$ cat src/rtl/parking_pkg.sv
`default_nettype none
// +------------------------------------------------------------------+
// | Package : parking_pkg                                            |
// | Purpose : Types and constants shared by the car-park gate        |
// |           controllers: gate FSM state encoding (common to the    |
// |           entrance and exit sides), active-low 7-segment digit   |
// |           patterns {g,f,e,d,c,b,a} and the default capacity.     |
// | Rev     : 1.0  initial release                                   |
// +------------------------------------------------------------------+
package parking_pkg;

  // Encoding is shared with the entrance controller; do not reorder.
  typedef enum logic [1:0] {
    ST_IDLE          = 2'd0,
    ST_WAIT_PASSWORD = 2'd1,
    ST_WRONG_PASS    = 2'd2,
    ST_OPEN          = 2'd3
  } gate_state_e;

  localparam int DEFAULT_CAPACITY = 20;

  localparam logic [6:0] SEG_0     = 7'b1000000;
  localparam logic [6:0] SEG_1     = 7'b1111001;
  localparam logic [6:0] SEG_2     = 7'b0100100;
  localparam logic [6:0] SEG_3     = 7'b0110000;
  localparam logic [6:0] SEG_4     = 7'b0011001;
  localparam logic [6:0] SEG_5     = 7'b0010010;
  localparam logic [6:0] SEG_6     = 7'b0000010;
  localparam logic [6:0] SEG_7     = 7'b1111000;
  localparam logic [6:0] SEG_8     = 7'b0000000;
  localparam logic [6:0] SEG_9     = 7'b0010000;
  localparam logic [6:0] SEG_BLANK = 7'b1111111;

  // Non-BCD codes (10..15) blank the display rather than show garbage.
  function automatic logic [6:0] bcd_to_seg(input logic [3:0] d);
    case (d)
      4'd0:    return SEG_0;
      4'd1:    return SEG_1;
      4'd2:    return SEG_2;
      4'd3:    return SEG_3;
      4'd4:    return SEG_4;
      4'd5:    return SEG_5;
      4'd6:    return SEG_6;
      4'd7:    return SEG_7;
      4'd8:    return SEG_8;
      4'd9:    return SEG_9;
      default: return SEG_BLANK;
    endcase
  endfunction

endpackage
`default_nettype wire

$ cat src/rtl/seven_seg_decode.sv
`default_nettype none
// +------------------------------------------------------------------+
// | Module  : seven_seg_decode                                       |
// | Purpose : Registered BCD to active-low 7-segment decoder.        |
// | Ports   : clk    in  1  clock                                    |
// |           reset  in  1  synchronous active-high reset (blank)    |
// |           bcd_i  in  4  BCD digit                                |
// |           seg_o  out 7  segments {g,f,e,d,c,b,a}, active low     |
// | Rev     : 1.0  initial release                                   |
// +------------------------------------------------------------------+
module seven_seg_decode
  import parking_pkg::*;
(
  input  logic       clk,
  input  logic       reset,
  input  logic [3:0] bcd_i,
  output logic [6:0] seg_o
);

  logic [6:0] seg_q;

  always_ff @(posedge clk) begin
    if (reset) seg_q <= SEG_BLANK;
    else       seg_q <= bcd_to_seg(bcd_i);
  end

  assign seg_o = seg_q;

endmodule
`default_nettype wire

$ cat src/rtl/parking_exit_gate.sv
`default_nettype none
// +------------------------------------------------------------------+
// | Module  : parking_exit_gate                                      |
// | Purpose : Exit barrier controller. Checks a 2-digit exit code,   |
// |           opens the barrier, counts departures, keeps the shared |
// |           occupancy count and shows free spaces on two 7-seg     |
// |           digits.                                                |
// | Ports   : clk, reset            clock / sync active-high reset   |
// |           sensor_exit           car waiting at exit loop (level) |
// |           sensor_clear          car passed the barrier (level)   |
// |           car_entered           1-cycle pulse per admitted car   |
// |           password_1/2 [1:0]    exit code digits                 |
// |           GREEN_LED, RED_LED    barrier lamps (registered)       |
// |           HEX_1 / HEX_2 [6:0]   free-space tens / ones, act. low |
// |           full                  occupancy == CAPACITY            |
// | Rev     : 1.0  initial release                                   |
// +------------------------------------------------------------------+
module parking_exit_gate
  import parking_pkg::*;
#(
  parameter int         CAPACITY    = DEFAULT_CAPACITY,
  parameter int         WAIT_CYCLES = 3,
  parameter int         TIMEOUT     = 16,
  parameter logic [1:0] EXIT_PASS_1 = 2'b10,
  parameter logic [1:0] EXIT_PASS_2 = 2'b01
) (
  input  logic       clk,
  input  logic       reset,
  input  logic       sensor_exit,
  input  logic       sensor_clear,
  input  logic       car_entered,
  input  logic [1:0] password_1,
  input  logic [1:0] password_2,
  output logic       GREEN_LED,
  output logic       RED_LED,
  output logic [6:0] HEX_1,
  output logic [6:0] HEX_2,
  output logic       full
);

  localparam int OCC_W  = $clog2(CAPACITY + 1);
  localparam int WAIT_W = $clog2(WAIT_CYCLES + 1);
  localparam int TMO_W  = $clog2(TIMEOUT + 1);

  localparam logic [OCC_W-1:0]  CAP_OCC   = OCC_W'(CAPACITY);
  localparam logic [WAIT_W-1:0] WAIT_LAST = WAIT_W'(WAIT_CYCLES - 1);
  localparam logic [TMO_W-1:0]  TMO_LAST  = TMO_W'(TIMEOUT - 1);

  gate_state_e       state_q;
  logic [WAIT_W-1:0] wait_cnt_q;
  logic [TMO_W-1:0]  tmo_cnt_q;
  logic              green_q, red_q;
  logic [OCC_W-1:0]  occ_q, occ_d;
  logic              full_q;

  logic       pass_ok;
  logic       depart;
  logic [6:0] free;
  logic [3:0] tens, ones;

  assign pass_ok = (password_1 == EXIT_PASS_1) && (password_2 == EXIT_PASS_2);
  assign depart  = (state_q == ST_OPEN) && sensor_clear;

  // Saturating occupancy; a departure and an admission in the same
  // cycle cancel out.
  always_comb begin
    occ_d = occ_q;
    if (depart && !car_entered) begin
      if (occ_q != '0) occ_d = occ_q - 1'b1;
    end else if (car_entered && !depart) begin
      if (occ_q != CAP_OCC) occ_d = occ_q + 1'b1;
    end
  end

  // Gate FSM. LEDs are loaded from the state being entered so they
  // change on the same edge as the state register.
  always_ff @(posedge clk) begin
    if (reset) begin
      state_q    <= ST_IDLE;
      wait_cnt_q <= '0;
      tmo_cnt_q  <= '0;
      green_q    <= 1'b0;
      red_q      <= 1'b0;
    end else begin
      case (state_q)
        ST_IDLE: begin
          // An empty car park has nobody to let out.
          if (sensor_exit && occ_q != '0) begin
            state_q    <= ST_WAIT_PASSWORD;
            wait_cnt_q <= '0;
            red_q      <= 1'b1;
            green_q    <= 1'b0;
          end
        end
        ST_WAIT_PASSWORD: begin
          if (wait_cnt_q == WAIT_LAST) begin
            wait_cnt_q <= '0;
            if (pass_ok) begin
              state_q <= ST_OPEN;
              green_q <= 1'b1;
              red_q   <= 1'b0;
            end else begin
              state_q   <= ST_WRONG_PASS;
              tmo_cnt_q <= '0;
              red_q     <= ~red_q;
              green_q   <= 1'b0;
            end
          end else begin
            wait_cnt_q <= wait_cnt_q + 1'b1;
          end
        end
        ST_WRONG_PASS: begin
          if (pass_ok) begin
            state_q   <= ST_OPEN;
            tmo_cnt_q <= '0;
            green_q   <= 1'b1;
            red_q     <= 1'b0;
          end else if (sensor_exit) begin
            tmo_cnt_q <= '0;
            red_q     <= ~red_q;
          end else if (tmo_cnt_q == TMO_LAST) begin
            // Car backed away from the loop: give up on it.
            state_q   <= ST_IDLE;
            tmo_cnt_q <= '0;
            red_q     <= 1'b0;
            green_q   <= 1'b0;
          end else begin
            tmo_cnt_q <= tmo_cnt_q + 1'b1;
            red_q     <= ~red_q;
          end
        end
        ST_OPEN: begin
          if (sensor_clear) begin
            green_q <= 1'b0;
            if (sensor_exit) begin
              // Next car already queued: go straight to code entry.
              state_q    <= ST_WAIT_PASSWORD;
              wait_cnt_q <= '0;
              red_q      <= 1'b1;
            end else begin
              state_q <= ST_IDLE;
              red_q   <= 1'b0;
            end
          end
        end
        default: begin
          state_q <= ST_IDLE;
          green_q <= 1'b0;
          red_q   <= 1'b0;
        end
      endcase
    end
  end

  always_ff @(posedge clk) begin
    if (reset) begin
      occ_q  <= '0;
      full_q <= 1'b0;
    end else begin
      occ_q  <= occ_d;
      full_q <= (occ_q == CAP_OCC);
    end
  end

  // CAPACITY <= 99 so free always fits in 7 bits and splits cleanly
  // into two BCD digits.
  assign free = 7'(CAP_OCC - occ_q);
  assign tens = 4'(free / 7'd10);
  assign ones = 4'(free % 7'd10);

  seven_seg_decode u_hex_tens (
    .clk   (clk),
    .reset (reset),
    .bcd_i (tens),
    .seg_o (HEX_1)
  );

  seven_seg_decode u_hex_ones (
    .clk   (clk),
    .reset (reset),
    .bcd_i (ones),
    .seg_o (HEX_2)
  );

  assign GREEN_LED = green_q;
  assign RED_LED   = red_q;
  assign full      = full_q;

endmodule
`default_nettype wire

$ cat config.mk
export PLATFORM = asap7
export DESIGN_NAME = parking_exit_gate
export DESIGN_NICKNAME = d
export VERILOG_FILES = /design/src/rtl/parking_pkg.sv /design/src/rtl/seven_seg_decode.sv /design/src/rtl/parking_exit_gate.sv
export SDC_FILE = /design/constraint.sdc
export NUM_CORES = 1
export LEC_CHECK = 0
export BUFFER_PORTS_ARGS = -buffer_cell BUFx2_ASAP7_75t_R
export CORE_MARGIN = 2
export CORE_UTILIZATION = 30
export CORNER = TC
export CTS_BUF_LIST = BUFx16f_ASAP7_75t_R
export DETAILED_ROUTE_END_ITERATION = 8
export PLACE_DENSITY = 0.48
export SETUP_SLACK_MARGIN = 40.0
export SLEW_MARGIN = 20
export SYNTH_ARGS = -nofsm -noshare
export SYNTH_HDL_FRONTEND = slang
export SYNTH_HIERARCHICAL = 1
export SYNTH_MINIMUM_KEEP_SIZE = 0
export SYNTH_SLANG_ARGS = --single-unit
$ cat constraint.sdc
# times in ps, capacitances in fF
create_clock -name clk -period 400 [get_ports clk]
set_input_delay 60 -clock clk [delete_from_list [all_inputs] [get_ports clk]]
set_output_delay 60 -clock clk [all_outputs]
set_load 2 [all_outputs]
$ cat asap7_excerpts/config.mk
# Some lines of asap7/config.mk
# The design's config.mk overrides what is set with ?=.
export DONT_USE_CELLS          = *x1p*_ASAP7* *xp*_ASAP7*
export DONT_USE_CELLS          += SDF* ICG*
export PLACE_DENSITY ?= 0.60
export MIN_ROUTING_LAYER       ?= M2
export MIN_CLK_ROUTING_LAYER   ?= M4
export MAX_ROUTING_LAYER       ?= M7
$ cat asap7_excerpts/tech.lef
# Some lines of asap7/lef/asap7_tech_1x_201209.lef
LAYER M2
  TYPE ROUTING ;
  DIRECTION HORIZONTAL ;
  WIDTH 0.018 ;
  PITCH 0.045 0.036 ;
END M2
LAYER M3
  TYPE ROUTING ;
  DIRECTION VERTICAL ;
  PITCH 0.036 ;
  WIDTH 0.018 ;
END M3
LAYER M4
  TYPE ROUTING ;
  DIRECTION HORIZONTAL ;
  PITCH 0.048 ;
  WIDTH 0.024 ;
END M4
LAYER M5
  TYPE ROUTING ;
  DIRECTION VERTICAL ;
  PITCH 0.048 ;
  WIDTH 0.024 ;
END M5
LAYER M6
  TYPE ROUTING ;
  DIRECTION HORIZONTAL ;
  PITCH 0.064 ;
  WIDTH 0.032 ;
END M6
LAYER M7
  TYPE ROUTING ;
  DIRECTION VERTICAL ;
  PITCH 0.064 ;
  WIDTH 0.032 ;
  TYPE ROUTING ;
  DIRECTION VERTICAL ;
END M7
# Some lines of asap7/lef/asap7sc7p5t_28_R_1x_220121a.lef
SITE asap7sc7p5t
  CLASS CORE ;
  SIZE 0.054 BY 0.270 ;
END asap7sc7p5t
$ cat asap7_excerpts/setRC.tcl
# Some lines of asap7/setRC.tcl
# Resistance in kohm and capacitance in fF, per um of wire. Final timing uses extracted values instead.
set_layer_rc -layer M2 -resistance 4.62311E-02 -capacitance 1.84542E-01
set_layer_rc -layer M3 -resistance 3.63251E-02 -capacitance 1.53955E-01
set_layer_rc -layer M4 -resistance 2.03083E-02 -capacitance 1.89434E-01
set_layer_rc -layer M5 -resistance 1.93005E-02 -capacitance 1.71593E-01
set_layer_rc -layer M6 -resistance 1.18619E-02 -capacitance 1.76146E-01
set_layer_rc -layer M7 -resistance 1.25311E-02 -capacitance 1.47030E-01
set_wire_rc -signal -resistance 3.23151E-02 -capacitance 1.73323E-01
set_wire_rc -clock -resistance 5.13971E-02 -capacitance 1.44549E-01
$ cat asap7_excerpts/cells.lib
/* Parts of the Liberty data used for synthesis and timing (excerpt, values as in the source).
   Cells: for some kinds of gate, the type with the most instances after synthesis (run 1). Some
   cells of the worst setup path after layout (run 1) are included. Delay tables are given for some
   arcs of that path, cut to the rows and columns near its slews and loads. Of an arc's conditions,
   only those that set its delay on the path are kept. Units and nominal conditions, the same in
   each file, are given once. Everything else is left out. */
/* asap7/lib/NLDM/asap7sc7p5t_AO_RVT_TT_nldm_211120.lib.gz */
library (asap7sc7p5t_AO_RVT_TT_nldm_211120) {
  delay_model : table_lookup;
  capacitive_load_unit (1,ff);
  leakage_power_unit : "1pW";
  time_unit : "1ps";
  voltage_unit : "1V";
  nom_temperature : 25;
  nom_voltage : 0.7;
  operating_conditions (PVT_0P7V_25C) {
    process : 1;
    temperature : 25;
    voltage : 0.7;
  }
  lu_table_template (delay_template_7x7_x1) {
    variable_1 : input_net_transition;
    variable_2 : total_output_net_capacitance;
  }
  cell (AO21x1_ASAP7_75t_R) {
    area : 0.08748;
    leakage_power () {
      value : 121.333;
    }
    pin (Y) {
      direction : output;
      function : "(A1 * A2) + (B)";
    }
    pin (A1) {
      direction : input;
      capacitance : 0.556025;
    }
    pin (A2) {
      direction : input;
      capacitance : 0.57002;
    }
    pin (B) {
      direction : input;
      capacitance : 0.570737;
    }
  }
  cell (AO32x1_ASAP7_75t_R) {
    area : 0.11664;
    pin (Y) {
      direction : output;
      function : "(A1 * A2 * A3) + (B1 * B2)";
      timing () {
        related_pin : "A3";
        timing_sense : positive_unate;
        timing_type : combinational;
        when : "(A1 * A2 * B1 * !B2)";
        cell_fall (delay_template_7x7_x1) {
          index_1 ("10, 20, 40");
          index_2 ("2.88, 5.76, 11.52, 23.04");
          values ( \
            "40.4249, 50.5347, 69.5734, 107.084", \
            "43.119, 53.2238, 72.2815, 109.783", \
            "48.2796, 58.3978, 77.4599, 114.929" \
          );
        }
      }
    }
    pin (A1) {
      direction : input;
      capacitance : 0.502399;
    }
    pin (A2) {
      direction : input;
      capacitance : 0.416872;
    }
    pin (A3) {
      direction : input;
      capacitance : 0.465327;
    }
    pin (B1) {
      direction : input;
      capacitance : 0.443051;
    }
    pin (B2) {
      direction : input;
      capacitance : 0.401133;
    }
  }
}
/* asap7/lib/NLDM/asap7sc7p5t_INVBUF_RVT_TT_nldm_220122.lib.gz */
library (asap7sc7p5t_INVBUF_RVT_TT_nldm_211120) {
  lu_table_template (delay_template_7x7_x1) {
    variable_1 : input_net_transition;
    variable_2 : total_output_net_capacitance;
  }
  cell (INVx1_ASAP7_75t_R) {
    area : 0.04374;
    leakage_power () {
      value : 51.1588;
    }
    pin (Y) {
      direction : output;
      function : "!A";
      timing () {
        related_pin : "A";
        timing_sense : negative_unate;
        timing_type : combinational;
        cell_rise (delay_template_7x7_x1) {
          index_1 ("40, 80");
          index_2 ("1.44, 2.88");
          values ( \
            "20.6986, 28.2361", \
            "28.1233, 38.7407" \
          );
        }
      }
    }
    pin (A) {
      direction : input;
      capacitance : 0.619928;
    }
  }
}
/* asap7/lib/NLDM/asap7sc7p5t_SEQ_RVT_TT_nldm_220123.lib */
library (asap7sc7p5t_SEQ_RVT_TT_nldm_220123) {
  lu_table_template (delay_template_7x7) {
    variable_1 : input_net_transition;
    variable_2 : total_output_net_capacitance;
  }
  cell (DFFHQNx1_ASAP7_75t_R) {
    area : 0.2916;
    leakage_power () {
      value : 229.737;
    }
    pin (QN) {
      direction : output;
      function : "IQN";
      timing () {
        related_pin : "CLK";
        timing_sense : non_unate;
        timing_type : rising_edge;
        cell_fall (delay_template_7x7) {
          index_1 ("5, 10, 20");
          index_2 ("2.88, 5.76, 11.52");
          values ( \
            "58.9449, 71.3712, 92.0028", \
            "60.6831, 73.1098, 93.7363", \
            "63.9543, 76.3841, 97.0178" \
          );
        }
      }
    }
    pin (CLK) {
      direction : input;
      capacitance : 0.474736;
    }
    pin (D) {
      direction : input;
      capacitance : 0.558822;
    }
    ff (IQN,IQNN) {
      clocked_on : "CLK";
      next_state : "!D";
    }
  }
}
/* asap7/lib/NLDM/asap7sc7p5t_SIMPLE_RVT_TT_nldm_211120.lib.gz */
library (asap7sc7p5t_SIMPLE_RVT_TT_nldm_211120) {
  lu_table_template (delay_template_7x7_x1) {
    variable_1 : input_net_transition;
    variable_2 : total_output_net_capacitance;
  }
  cell (AND3x1_ASAP7_75t_R) {
    area : 0.08748;
    pin (Y) {
      direction : output;
      function : "(A * B * C)";
      timing () {
        related_pin : "A";
        timing_sense : positive_unate;
        timing_type : combinational;
        cell_rise (delay_template_7x7_x1) {
          index_1 ("20, 40");
          index_2 ("0.72, 1.44");
          values ( \
            "26.0651, 29.7847", \
            "30.938, 34.7693" \
          );
        }
      }
    }
    pin (A) {
      direction : input;
      capacitance : 0.589755;
    }
    pin (B) {
      direction : input;
      capacitance : 0.553015;
    }
    pin (C) {
      direction : input;
      capacitance : 0.55229;
    }
  }
  cell (NAND2x1_ASAP7_75t_R) {
    area : 0.08748;
    pin (Y) {
      direction : output;
      function : "(!A) + (!B)";
      timing () {
        related_pin : "B";
        timing_sense : negative_unate;
        timing_type : combinational;
        cell_rise (delay_template_7x7_x1) {
          index_1 ("80, 160");
          index_2 ("1.44, 2.88, 5.76, 11.52");
          values ( \
            "30.6965, 40.686, 55.8825, 79.3889", \
            "42.2914, 56.0224, 77.1194, 108.249" \
          );
        }
      }
    }
    pin (A) {
      direction : input;
      capacitance : 0.990183;
    }
    pin (B) {
      direction : input;
      capacitance : 0.990331;
    }
  }
  cell (NOR2x1_ASAP7_75t_R) {
    area : 0.08748;
    pin (Y) {
      direction : output;
      function : "(!A * !B)";
      timing () {
        related_pin : "B";
        timing_sense : negative_unate;
        timing_type : combinational;
        cell_fall (delay_template_7x7_x1) {
          index_1 ("20, 40, 80");
          index_2 ("0.72, 1.44");
          values ( \
            "11.6821, 14.8341", \
            "15.2783, 19.5744", \
            "20.1884, 25.9605" \
          );
        }
      }
    }
    pin (A) {
      direction : input;
      capacitance : 1.00136;
    }
    pin (B) {
      direction : input;
      capacitance : 1.01718;
    }
  }
}
Use of the excerpt's cells after synthesis (run 1)
cells by type
  cell type                      count  area (µm²)
  INVx1                          50     2.187
  DFFHQNx1                       31     9.040
  AO21x1                         26     2.274
  NOR2x1                         10     0.875
  AND3x1                         8      0.700
  NAND2x1                        8      0.700
  AO32x1                         5      0.583
  types not in the excerpt (30)  112    12.874
  all cells                      250    29.233

Worst setup path after layout (run 1), arc by arc
Loads are pin plus wire capacitance. Wire resistance can move a delay away from a plain table lookup.

start of the path
  kind = register -> register
  clock arrival at the launching flip-flop = 39.4 ps

arcs
  cell type  arc      edges       input wire delay (ps)  input slew (ps)  output load (fF)  arc delay (ps)
  DFFHQNx1   CLK->QN  rise->fall  0.0                    10.0             10.36             89.2
  NAND2x1    B->Y     fall->rise  0.9                    87.3             4.25              49.4
  NOR2x1     B->Y     rise->fall  0.4                    59.8             0.67              17.4
  AO21x1     B->Y     fall->fall  0.1                    17.7             0.68              23.8
  AO32x1     A3->Y    fall->fall  0.1                    10.5             6.08              51.1
  INVx1      A->Y     fall->rise  0.4                    49.2             2.60              29.0
  AND3x1     A->Y     rise->rise  0.2                    34.6             1.40              33.2
  AO21x1     B->Y     rise->rise  0.1                    19.9             0.68              18.2
  AO21x2     A2->Y    rise->rise  0.1                    11.0             0.63              20.1

end of the path
  data arrival time = 373.1 ps
  required time = 427.2 ps
  slack = 54.1 ps

==> impl_results.md, run 1 <==
* Most frequent cells in the layout: INVx1, DFFHQNx1, AO21x1
* Setup crit start kind: flop
* Hold_sp: reset
* Postcts setup bufs at 0
* Area occupied by multi-input gates at 16.5 µm²
* WL per Instance at 1.53 µm
* DRT iter0 DRCs at 29
* Vias/cell at 5.96
* Comb power frac at 24.8%
* Worst hold endpoint: wait_cnt_q[0]
* Max H-tree Level at 2
* Clock latency at the later pin of the worst-skew pair at 40 ps
* Reg-to-reg endpoint: u_hex_ones/seg_o[3]
* Total Routing Usage GR at 3.35%
* Core area at 92.4 µm²
* Final Cycle Share at 86.5%
* Pin count of the biggest net entering global routing at 18
* Congestion Overflow GR at 0
* CP Data Arrival Time at 373 ps
* Fin. Hold Viols at 0
* Pwr/cell area at 9480 nW/µm²
* Outcome: completed
* Crit-path max cell delay at 89 ps
* Slew HR at 64.2%
* Endpoints failing setup at 0
* Most common cell after layout, fill and taps aside: INVx1
* Sequential cell area at 9.04 µm²
* Largest family of logic cells by synthesized area: compound AO/OA/AOI/OAI gates
* Fin cells at 347
* Reg2reg path depth at 8
* Worst Tran Pin Value at 115 ps
* CTS tree: done
* IO Port Bufs at 25
* XOR/XNOR share of the synthesized area at 3.89%
* Num CTS Buffers at 5
* # Max-Cap Violations at 0
* Post_cts resized at 0
* Net switching power at 88.0 µW
* Clock Power Share at 41.0%
* Fraction of layout cells with a size suffix above 1 at 36.1%
* Period minus WS final at 346 ps
* Crit path max-delay family: compound AO/OA/AOI/OAI gates
* CP Capture Type: flop
* Cell Chain, Critical Path: NAND2x1 > NOR2x1 > AO21x1 > AO32x1 > INVx1 > AND3x1 > AO21x1 > AO21x2
* Post-layout nets at 287
* First-pass GRT wire length at 870 µm
* Clk slew on worst S/H paths at 10 ps
* Vias in the first global route at 1,931
* Int Power at 234 µW
* P_leak at 0.0300 µW
* RSZ-0062 raised after global routing: false
* Final Skew at 2.03 ps
* Hold buffers post-CTS at 0
* Slowest CP cell: DFFHQNx1
* WP data required at 427 ps
* Placed inst area at 32.2 µm²
* Register share of total power at 34.2%
* DPL Wire Length at 400 µm
* FFs w/ async S/R, synth at 0%
* Chip height at 13.9 µm
* Synth Instances at 250
* Slew Limit Fails at 0
* FILL cells at 467
* Row count at 35
* Top-level I/O count at 26
* CP Max Fanout at 11
* Net Count, Synth at 261
* Flop-to-flop setup slack at 54 ps
* Max frequency at 2.89 GHz
* Number of synthesized register bits at 31
* Setup CP Type: reg2reg
* Final WL at 531 µm
* Number of buffers and inverters on the critical path at 1
* WHS Path Cells at 2
* Clk buf depth at 2
* Hold crit path type: in2reg
* # placed instances at 339
* Die width at 13.9 µm
* GPL Wtd Cong at 0.524
* Post-synthesis sequential area ratio at 30.9%
* Via count at 2,067
* VDD IR max at 0.00265 V
* Initial core utilization at 31.6%
* Drt drc at 0
* Post-route ant nets at 0
* Switching share of power at 27.3%
* Adder-Cell Fraction of Synth Area at 1.40%
* Clock sink count at 31
* Setup TNS Final at 0 ps
* CTS Root Cell: BUFx16f
* Simple-Gate Fraction of Synth Area at 22.4%
* Mean Syn Cell Area at 0.117 µm²
* Top_reg_cell synth: DFFHQNx1
* CP most frequent cell: AO21x1
* Netlist cell types at 37
* Compound-gate portion of the synthesized area at 28.8%
* Synthesized cell area at 29.2 µm²
* Area growth syn-to-layout at 16.3%
* TritonRoute pass-1 iters at 3
* Ant. Diodes at 0
* Design Area, Final at 34.0 µm²
* Ys Warns at 34
* DIE AREA at 192 µm²
* RR Startpoint: occ_q[1]
state kept, by name (all words and copies together), names as in the netlist:
| signal | cells |
|---|---|
| u_hex_ones/seg_o | 7 |
| occ_q | 5 |
| state_q | 2 |
| full | 1 |
| wait_cnt_q | 2 |
| u_hex_tens/seg_o | 7 |
| tmo_cnt_q | 5 |
| RED_LED | 1 |
| GREEN_LED | 1 |
cell usage after synthesis, types with 2 or more instances:
cell type   n  area [µm²]
AO21x2      2       0.204
AOI21x1     4       0.467
AND5x1      3       0.350
OR3x1      11       0.962
AND2x2     13        1.14
AO221x1     2       0.292
NOR2x1     10       0.875
OA211x2     7       0.816
AO32x1      5       0.583
AO21x1     26        2.27
AND3x1      8       0.700
BUFx2       4       0.292
OAI21x1     8       0.933
INVx1      50        2.19
OA22x2      4       0.583
BUFx6f      7        1.02
OA21x2     14        1.43
NAND2x1     8       0.700
XOR2x2      2       0.321
DFFHQNx1   31        9.04
OR4x1       4       0.408
OR2x2       8       0.700
FAx1        2       0.408
XNOR2x2     4       0.642
power groups by stage:
stage	clock network [µW]	logic [µW]	registers [µW]
2_1_floorplan	0	70.6	111
3_3_place_gp	0	81.3	112
3_5_place_dp	0	80.6	112
4_1_cts	133	80.8	110
5_1_grt	137	85.0	111
6_report	132	80.0	110
kinds of logic after synthesis:
group | count (synthesis)
AND/OR/NAND/NOR | 70
XOR/XNOR | 7
adder cells (fa/ha/maj) | 2
buffers and inverters | 63
flip-flops | 31
AO/OA/AOI/OAI | 77
layout make-up:
cell class	instances	share of cell area [%]
multi-input cells	156	48.6
clock buffers	5	4.72
clock inverters	3	0.558
inverters	51	6.61
well taps	70	6.01
flip-flops and latches	31	26.6
repair buffers	31	6.91
worst max path at each step:
stage / from / to / slack [ps] / cells past startpoint
detailed placement: occ_q[0] / u_hex_ones/seg_o[3] / 55 / 9
global route: occ_q[1] / u_hex_ones/seg_o[3] / 41 / 8
floorplan: occ_q[0] / u_hex_ones/seg_o[3] / 61 / 10
global placement: occ_q[1] / u_hex_ones/seg_o[3] / 56 / 8
CTS: occ_q[1] / u_hex_ones/seg_o[3] / 58 / 8
finish: occ_q[1] / u_hex_ones/seg_o[3] / 54 / 8
metrics by stage:
stage          total power [µW]  hold slack (ps)  util (%)  worst slack, ps
3_5_place_dp                193             67.6      34.9             55.5
2_1_floorplan               181             57.2         -             61.2
5_1_grt                     332             64.3      36.8             40.6
6_report                    322             62.0      36.8             54.1
3_3_place_gp                193             67.1      34.9             56.1
4_1_cts                     324             61.7      36.8             57.5
worst reg2reg max path, delay by kind of cell (launching register included):
family | cells | stage delay [ps]
flip-flops | 1 | 89
buffers and inverters | 1 | 29
AO/OA/AOI/OAI | 4 | 114
AND/OR/NAND/NOR | 3 | 101
layer usage:
layer	vias to the layer above	routed length [µm]	track usage [%]
M4	11	33	1.40
M5	0	12	1.02
M3	74	235	5.94
M1	888	-	-
M7	-	0	0
M2	1094	250	8.08
M6	0	0	0
(Power assumes the default switching activity.)
==> run 2: changes to the inputs <==
Settings changed: ABC_AREA from default to 1, PLACE_DENSITY 0.48 to 0.47.
==> run 2 against run 1 <==
  * Combinational power is 110% higher
  * Maximum frequency is 0.95% higher
  * Clock power hardly changed
  * Sequential share of layout area is 1.6 points lower
  * Critical path type unchanged
==> impl_results.md, run 2 <==
* Outcome: completed
* Clk slew on worst S/H paths at 10 ps
* Synthesized cell area at 30.6 µm²
* Fraction of layout cells with a size suffix above 1 at 29.3%
* Slew Limit Fails at 0
* TritonRoute pass-1 iters at 2
* Switching share of power at 34.9%
* Core area at 97.6 µm²
* Final Cycle Share at 85.7%
* Crit path max-delay family: simple AND/OR/NAND/NOR gates
* Area growth syn-to-layout at 18.7%
* Most common cell after layout, fill and taps aside: INVx1
* Final Skew at 2.84 ps
* Most frequent cells in the layout: INVx1, NAND2x1, DFFHQNx1
* Clock Power Share at 30.2%
* Reg-to-reg endpoint: occ_q[3]
* CTS tree: done
* Ant. Diodes at 0
* RSZ-0062 raised after global routing: false
* Number of buffers and inverters on the critical path at 2
* Synth Instances at 265
* Die width at 14.1 µm
* Most common cell in the netlist: INVx1
* Ys Warns at 34
* Flop-to-flop setup slack at 57 ps
* Slew HR at 75.4%
* Total power draw at 425 µW
* Congestion Overflow GR at 0
* VDD IR max at 0.00351 V
* Number of synthesized register bits at 31
* Clock latency at the later pin of the worst-skew pair at 40 ps
* Vias in the first global route at 1,791
* CP Max Fanout at 5
* Post-route ant nets at 0
* Setup crit start kind: flop
* Post-synthesis sequential area ratio at 29.5%
* WHS Path Cells at 2
* Initial core utilization at 31.4%
* RR Startpoint: state_q[0]
* Netlist cell types at 29
* Reg2reg path depth at 9
* Top_reg_cell synth: DFFHQNx1
* Net switching power at 148 µW
* Post-layout nets at 310
* Max H-tree Level at 2
* FFs w/ async S/R, synth at 0%
* Max frequency at 2.92 GHz
* Net Count, Synth at 276
* Clock sink count at 31
* Most common library cells after synthesis: INVx1, NAND2x1, DFFHQNx1, NOR2x1, AOI21x1
* DPL Wire Length at 389 µm
* Setup TNS Final at 0 ps
* P_leak at 0.0304 µW
* Largest area contributor in the netlist: DFFHQNx1
* Comb power frac at 39.3%
* First-pass GRT wire length at 804 µm
* WP data required at 427 ps
* CP Capture Type: flop
* Pwr/cell area at 11,700 nW/µm²
* Int Power at 277 µW
* Vias/cell at 5.17
* Worst Tran Pin Value at 78.8 ps
* Pin count of the biggest net entering global routing at 14
* Via count at 1,922
* Slowest CP cell: DFFHQNx1
* Register share of total power at 30.5%
* Hold crit path type: in2reg
* DRT iter0 DRCs at 26
* Row count at 36
* Hold_sp: reset
* Cell Chain, Critical Path: NOR2x2 > AND3x2 > INVx1 > FAx1 > INVx1 > FAx1 > XOR2x2 > NAND3x1 > AND3x1
* Setup CP Type: reg2reg
* Placed inst area at 34.1 µm²
* Drt drc at 0
* Chip height at 14.1 µm
* Total Routing Usage GR at 3.11%
* Worst hold endpoint: state_q[0]
* Largest cells by area after synthesis: DFFHQNx1, NAND2x1, AOI21x1
* Crit-path max cell delay at 70 ps
* Endpoints failing setup at 0
* GPL Wtd Cong at 0.524
* CTS Root Cell: BUFx16f
* Top cell type's share of synthesized area at 29.5%
* # Max-Cap Violations at 0
* Clk buf depth at 2
* CP Data Arrival Time at 370 ps
* Mean Syn Cell Area at 0.116 µm²
* Fin. Hold Viols at 0
* WL per Instance at 1.28 µm
* DIE AREA at 199 µm²
* Final WL at 477 µm
* Period minus WS final at 343 ps
* FILL cells at 509
* IO Port Bufs at 25
* Num CTS Buffers at 5
* Top-level I/O count at 26
* Design Area, Final at 36.3 µm²
## run 2: changes by cell type after synthesis, sizes merged, moves of 6 or more
cell,previous run,this run
AND2,13,7
AO21,28,17
AOI21,4,18
NAND2,8,45
NAND3,0,6
NOR2,10,25
OA211,7,0
OR2,9,2
OR3,12,6
## run 2: routing by layer
layer  track usage (%)  up-vias  share of wire [%]  wire length, µm
M7                   0        -                  0                0
M6                   0        0                  0                0
M5                1.35        0                4.4               21
M4                1.44       18                6.9               33
M3                5.35       59                 44              208
M2                7.19      963                 45              214
M1                   -      882                  -                -
## run 2: cell type report
cell class | instances | area (µm²) | share of cell area, %
Tap cell | 72 | 2.10 | 5.78
Clock buffer | 5 | 1.60 | 4.41
Clock inverter | 3 | 0.160 | 0.441
Timing Repair Buffer | 35 | 2.70 | 7.42
Multi-Input combinational cell | 170 | 18.0 | 49.6
Sequential cell | 31 | 9.10 | 25.0
Inverter | 56 | 2.64 | 7.26
## run 2: worst register-to-register path: cells and delay by family, from the launching register on
kind	cells	stage delay, ps
fa+ha+maj	2	70
flops	1	70
simple gates	4	108
xor+xnor	1	35
buf+inv	2	47
## run 2: through the flow
stage               worst slack (ps)  utilization (%)  std cells  hold WS (ps)
finish                          57.4             37.2        372          61.8
global route                    42.7             37.2        372          64.9
CTS                             40.3             36.7        367          61.2
detailed placement              37.8             34.9        359          62.3
global placement                40.1             34.9        359          62.7
floorplan                       49.8                -        265          59.6
## run 2: how the worst max path moves through the flow
| stage | startpoint | end | cells after the start |
|---|---|---|---|
| 6_report | state_q[0] | occ_q[3] | 9 |
| 5_1_grt | state_q[0] | occ_q[3] | 9 |
| 4_1_cts | occ_q[2] | u_hex_ones/seg_o[0] | 11 |
| 3_5_place_dp | occ_q[2] | u_hex_ones/seg_o[0] | 11 |
| 3_3_place_gp | occ_q[2] | u_hex_ones/seg_o[3] | 11 |
| 2_1_floorplan | occ_q[0] | u_hex_ones/seg_o[0] | 11 |
## run 2: timing repair
action / CTS / global route
hold buffers: 0 / 0
setup buffers: 0 / 5
gates resized for setup: 0 / 4
setup endpoints to repair: 0 / 6
## run 2: cells by family after synthesis
family / Yosys count / synth area share (%)
AOI/OAI and AO/OA: 60 / 21.4
DFF: 31 / 29.5
buffers and inverters: 64 / 11.6
adders and majority gates: 2 / 1.33
xor gates and xnor gates: 7 / 3.67
and+or+nand+nor: 101 / 32.5
## run 2: power by group through the flow
stage / Sequential [µW] / Combinational (µW) / Clock (µW)
global placement: 132 / 168 / 0
global route: 130 / 178 / 134
CTS: 130 / 168 / 131
finish: 130 / 167 / 129
detailed placement: 132 / 168 / 0
floorplan: 132 / 143 / 0
==> run 3: changes to the inputs <==
Settings changed: PLACE_DENSITY 0.47 to 0.58, SYNTH_HIERARCHICAL 1 to default, SYNTH_MINIMUM_KEEP_SIZE 0 to default.
==> run 3 against run 2 <==
  * Worst hold slack got worse by 12 ps
  * Via count decreased by 9.5%
  * Critical path depth grew 1
  * Maximum frequency rose by 2.2%
  * Cell area fell by 11%
  * Flip-flop and latch count decreased by 2
  * Wire length down 5.9%
  * Cell count down 13%
  * Die area is 7.1% lower
  * Combinational power shrank 11%
==> impl_results.md, run 3 <==
* Setup TNS Final at 0 ps
* Row count at 34
* Largest area contributor in the netlist: DFFHQNx1
* Routed wl M4 at 41 µm
* Clock sink count at 29
* Worst Tran Pin Value at 82.9 ps
* Via count at 1,739
* Clk buf depth at 2
* Hold crit path type: in2reg
* Final Skew at 2.37 ps
* CP endpoint: occ_q[4]
* Area growth syn-to-layout at 17.7%
* Largest cells by area after synthesis: DFFHQNx1, OAI21x1, AOI21x1
* Synth Instances at 226
* Core area at 87.2 µm²
* Slew HR at 74.1%
* DRT iter0 DRCs at 44
* CP Data Arrival Time at 371 ps
* Most frequent cells in the layout: INVx1, DFFHQNx1, BUFx2
* DPL Wire Length at 372 µm
* Max reg flops at 7
* Netlist cell types at 32
* CTS tree: done
* CTS Root Cell: BUFx16f
* Top cell type's share of synthesized area at 30.6%
* WP data required at 436 ps
* Fraction of layout cells with a size suffix above 1 at 24.7%
* Flop-to-flop setup slack at 65 ps
* RSZ-0062 raised after global routing: false
* Worst Setup SP: state_q[1]
* Final core utilization at 37.2%
* Outcome: completed
* VDD IR max at 0.00324 V
* Ant. Diodes at 0
* Clk slew on worst S/H paths at 10 ps
* Initial core utilization at 31.7%
* Num CTS Buffers at 5
* Pwr/cell area at 12,000 nW/µm²
* CP Capture Type: flop
* DIE AREA at 185 µm²
* Most common cell after layout, fill and taps aside: INVx1
* Vias/cell at 5.38
* Congestion Overflow GR at 0
* Endpoints failing setup at 0
* Setup CP Type: reg2reg
* Max frequency at 2.98 GHz
* Reg2reg path depth at 10
* Ys Warns at 1
* Max H-tree Level at 2
* Top_reg_cell synth: DFFHQNx1
* Post_cts resized at 0
* CP Max Fanout at 7
* Hold buffers post-CTS at 0
* Most common cell in the netlist: INVx1
* Post-synthesis sequential area ratio at 30.6%
* TritonRoute pass-1 iters at 2
* Mean Syn Cell Area at 0.122 µm²
* Net Count, Synth at 237
* Fin. Hold Viols at 0
* WL per Instance at 1.39 µm
* # Max-Cap Violations at 0
* Synthesized cell area at 27.6 µm²
* Die width at 13.6 µm
* Slew Limit Fails at 0
* Chip height at 13.6 µm
* Most common library cells after synthesis: INVx1, DFFHQNx1, OAI21x1, NOR2x1
* First-pass GRT wire length at 764 µm
* Period minus WS final at 335 ps
* Clock latency at the later pin of the worst-skew pair at 40 ps
* FFs w/ async S/R, synth at 0%
* Final WL at 449 µm
* Number of synthesized register bits at 29
* Setup crit start kind: flop
* Final Cycle Share at 83.8%
* Vias in the first global route at 1,674
* Post-layout nets at 265
* Reg-to-reg endpoint: occ_q[4]
* Drt drc at 0
* M3 Wirelength at 198 µm
* IO Port Bufs at 25
* Postcts setup bufs at 0
* Top-level I/O count at 26
* GPL Wtd Cong at 0.568
* Post-route ant nets at 0
* Total Routing Usage GR at 3.22%
* M2 wire length at 192 µm
* P_leak at 0.0266 µW
* RR Startpoint: state_q[1]
* Pin count of the biggest net entering global routing at 13
run 3: cell count changes after synthesis, moves of 3 or more:
cell | previous run | this run
OA21x2 | 9 | 4
NAND2x1 | 42 | 18
AND3x1 | 4 | 9
INVx1 | 45 | 41
NOR2x1 | 23 | 20
INVx2 | 9 | 3
BUFx6f | 4 | 1
OAI21x1 | 13 | 22
run 3: routing by layer:
metal  vias up  share of wire [%]  GRT usage, %
M1         764                  -             -
M7           -                  0             0
M4          20                9.1          1.37
M2         890                 43          7.45
M5           0                3.8          1.42
M3          65                 44          5.62
M6           0                  0             0
run 3: report_power, final:
| part | internal, µW | switching, µW | total [µW] |
|---|---|---|---|
| sequential | 107 | 8.40 | 115 |
| combinational | 56.0 | 91.9 | 148 |
| clock | 87.9 | 39.9 | 128 |
run 3: worst min-delay path by stage:
stage               slack, ps          from  cells past startpoint             to
floorplan                  63  tmo_cnt_q[4]                      2   tmo_cnt_q[4]
global placement           65  tmo_cnt_q[4]                      2   tmo_cnt_q[4]
detailed placement         66  tmo_cnt_q[4]                      2   tmo_cnt_q[4]
CTS                        50         reset                      2  wait_cnt_q[1]
global route               52         reset                      2     state_q[1]
finish                     50         reset                      2  wait_cnt_q[0]
run 3: cell families (layout without fill, tap and decap cells):
kind of cell / Yosys count / in the layout / synth area share (%)
AND/OR/NAND/NOR: 71 / 71 / 26.4
adder cells (fa/ha/maj): 2 / 2 / 1.48
flip-flops: 29 / 29 / 30.6
XOR/XNOR: 6 / 6 / 3.59
AO/OA/AOI/OAI: 65 / 65 / 25.6
buffers and inverters: 53 / 82 / 12.3
run 3: layout make-up:
type / count / area (µm²)
timing repair buffer: 29 / 2.17
clock inverter: 3 / 0.175
inverter: 45 / 2.35
tap: 68 / 1.98
clock buffer: 5 / 1.60
multi-input combinational: 144 / 15.8
sequential: 29 / 8.46
fill: 435 / 54.7
run 3: through the flow:
step	hold slack [ps]	total power [µW]	area, µm²	cells	setup slack [ps]
detailed placement	65.6	266	30.7	315	61.3
CTS	49.9	394	32.5	323	64.7
global placement	64.6	266	30.7	315	59.0
finish	50.3	391	32.5	323	64.8
floorplan	63.1	247	27.6	226	83.2
global route	51.7	406	32.5	323	51.0
run 3: critical path: stages (launching register included):
cell      delay [ps]
DFFHQNx1          75
NOR2x1            28
AND3x1            40
INVx2             21
FAx1              32
INVx1             24
AO21x1            28
NAND2x1           12
XOR2x2            27
AND2x2            20
OA21x2            23
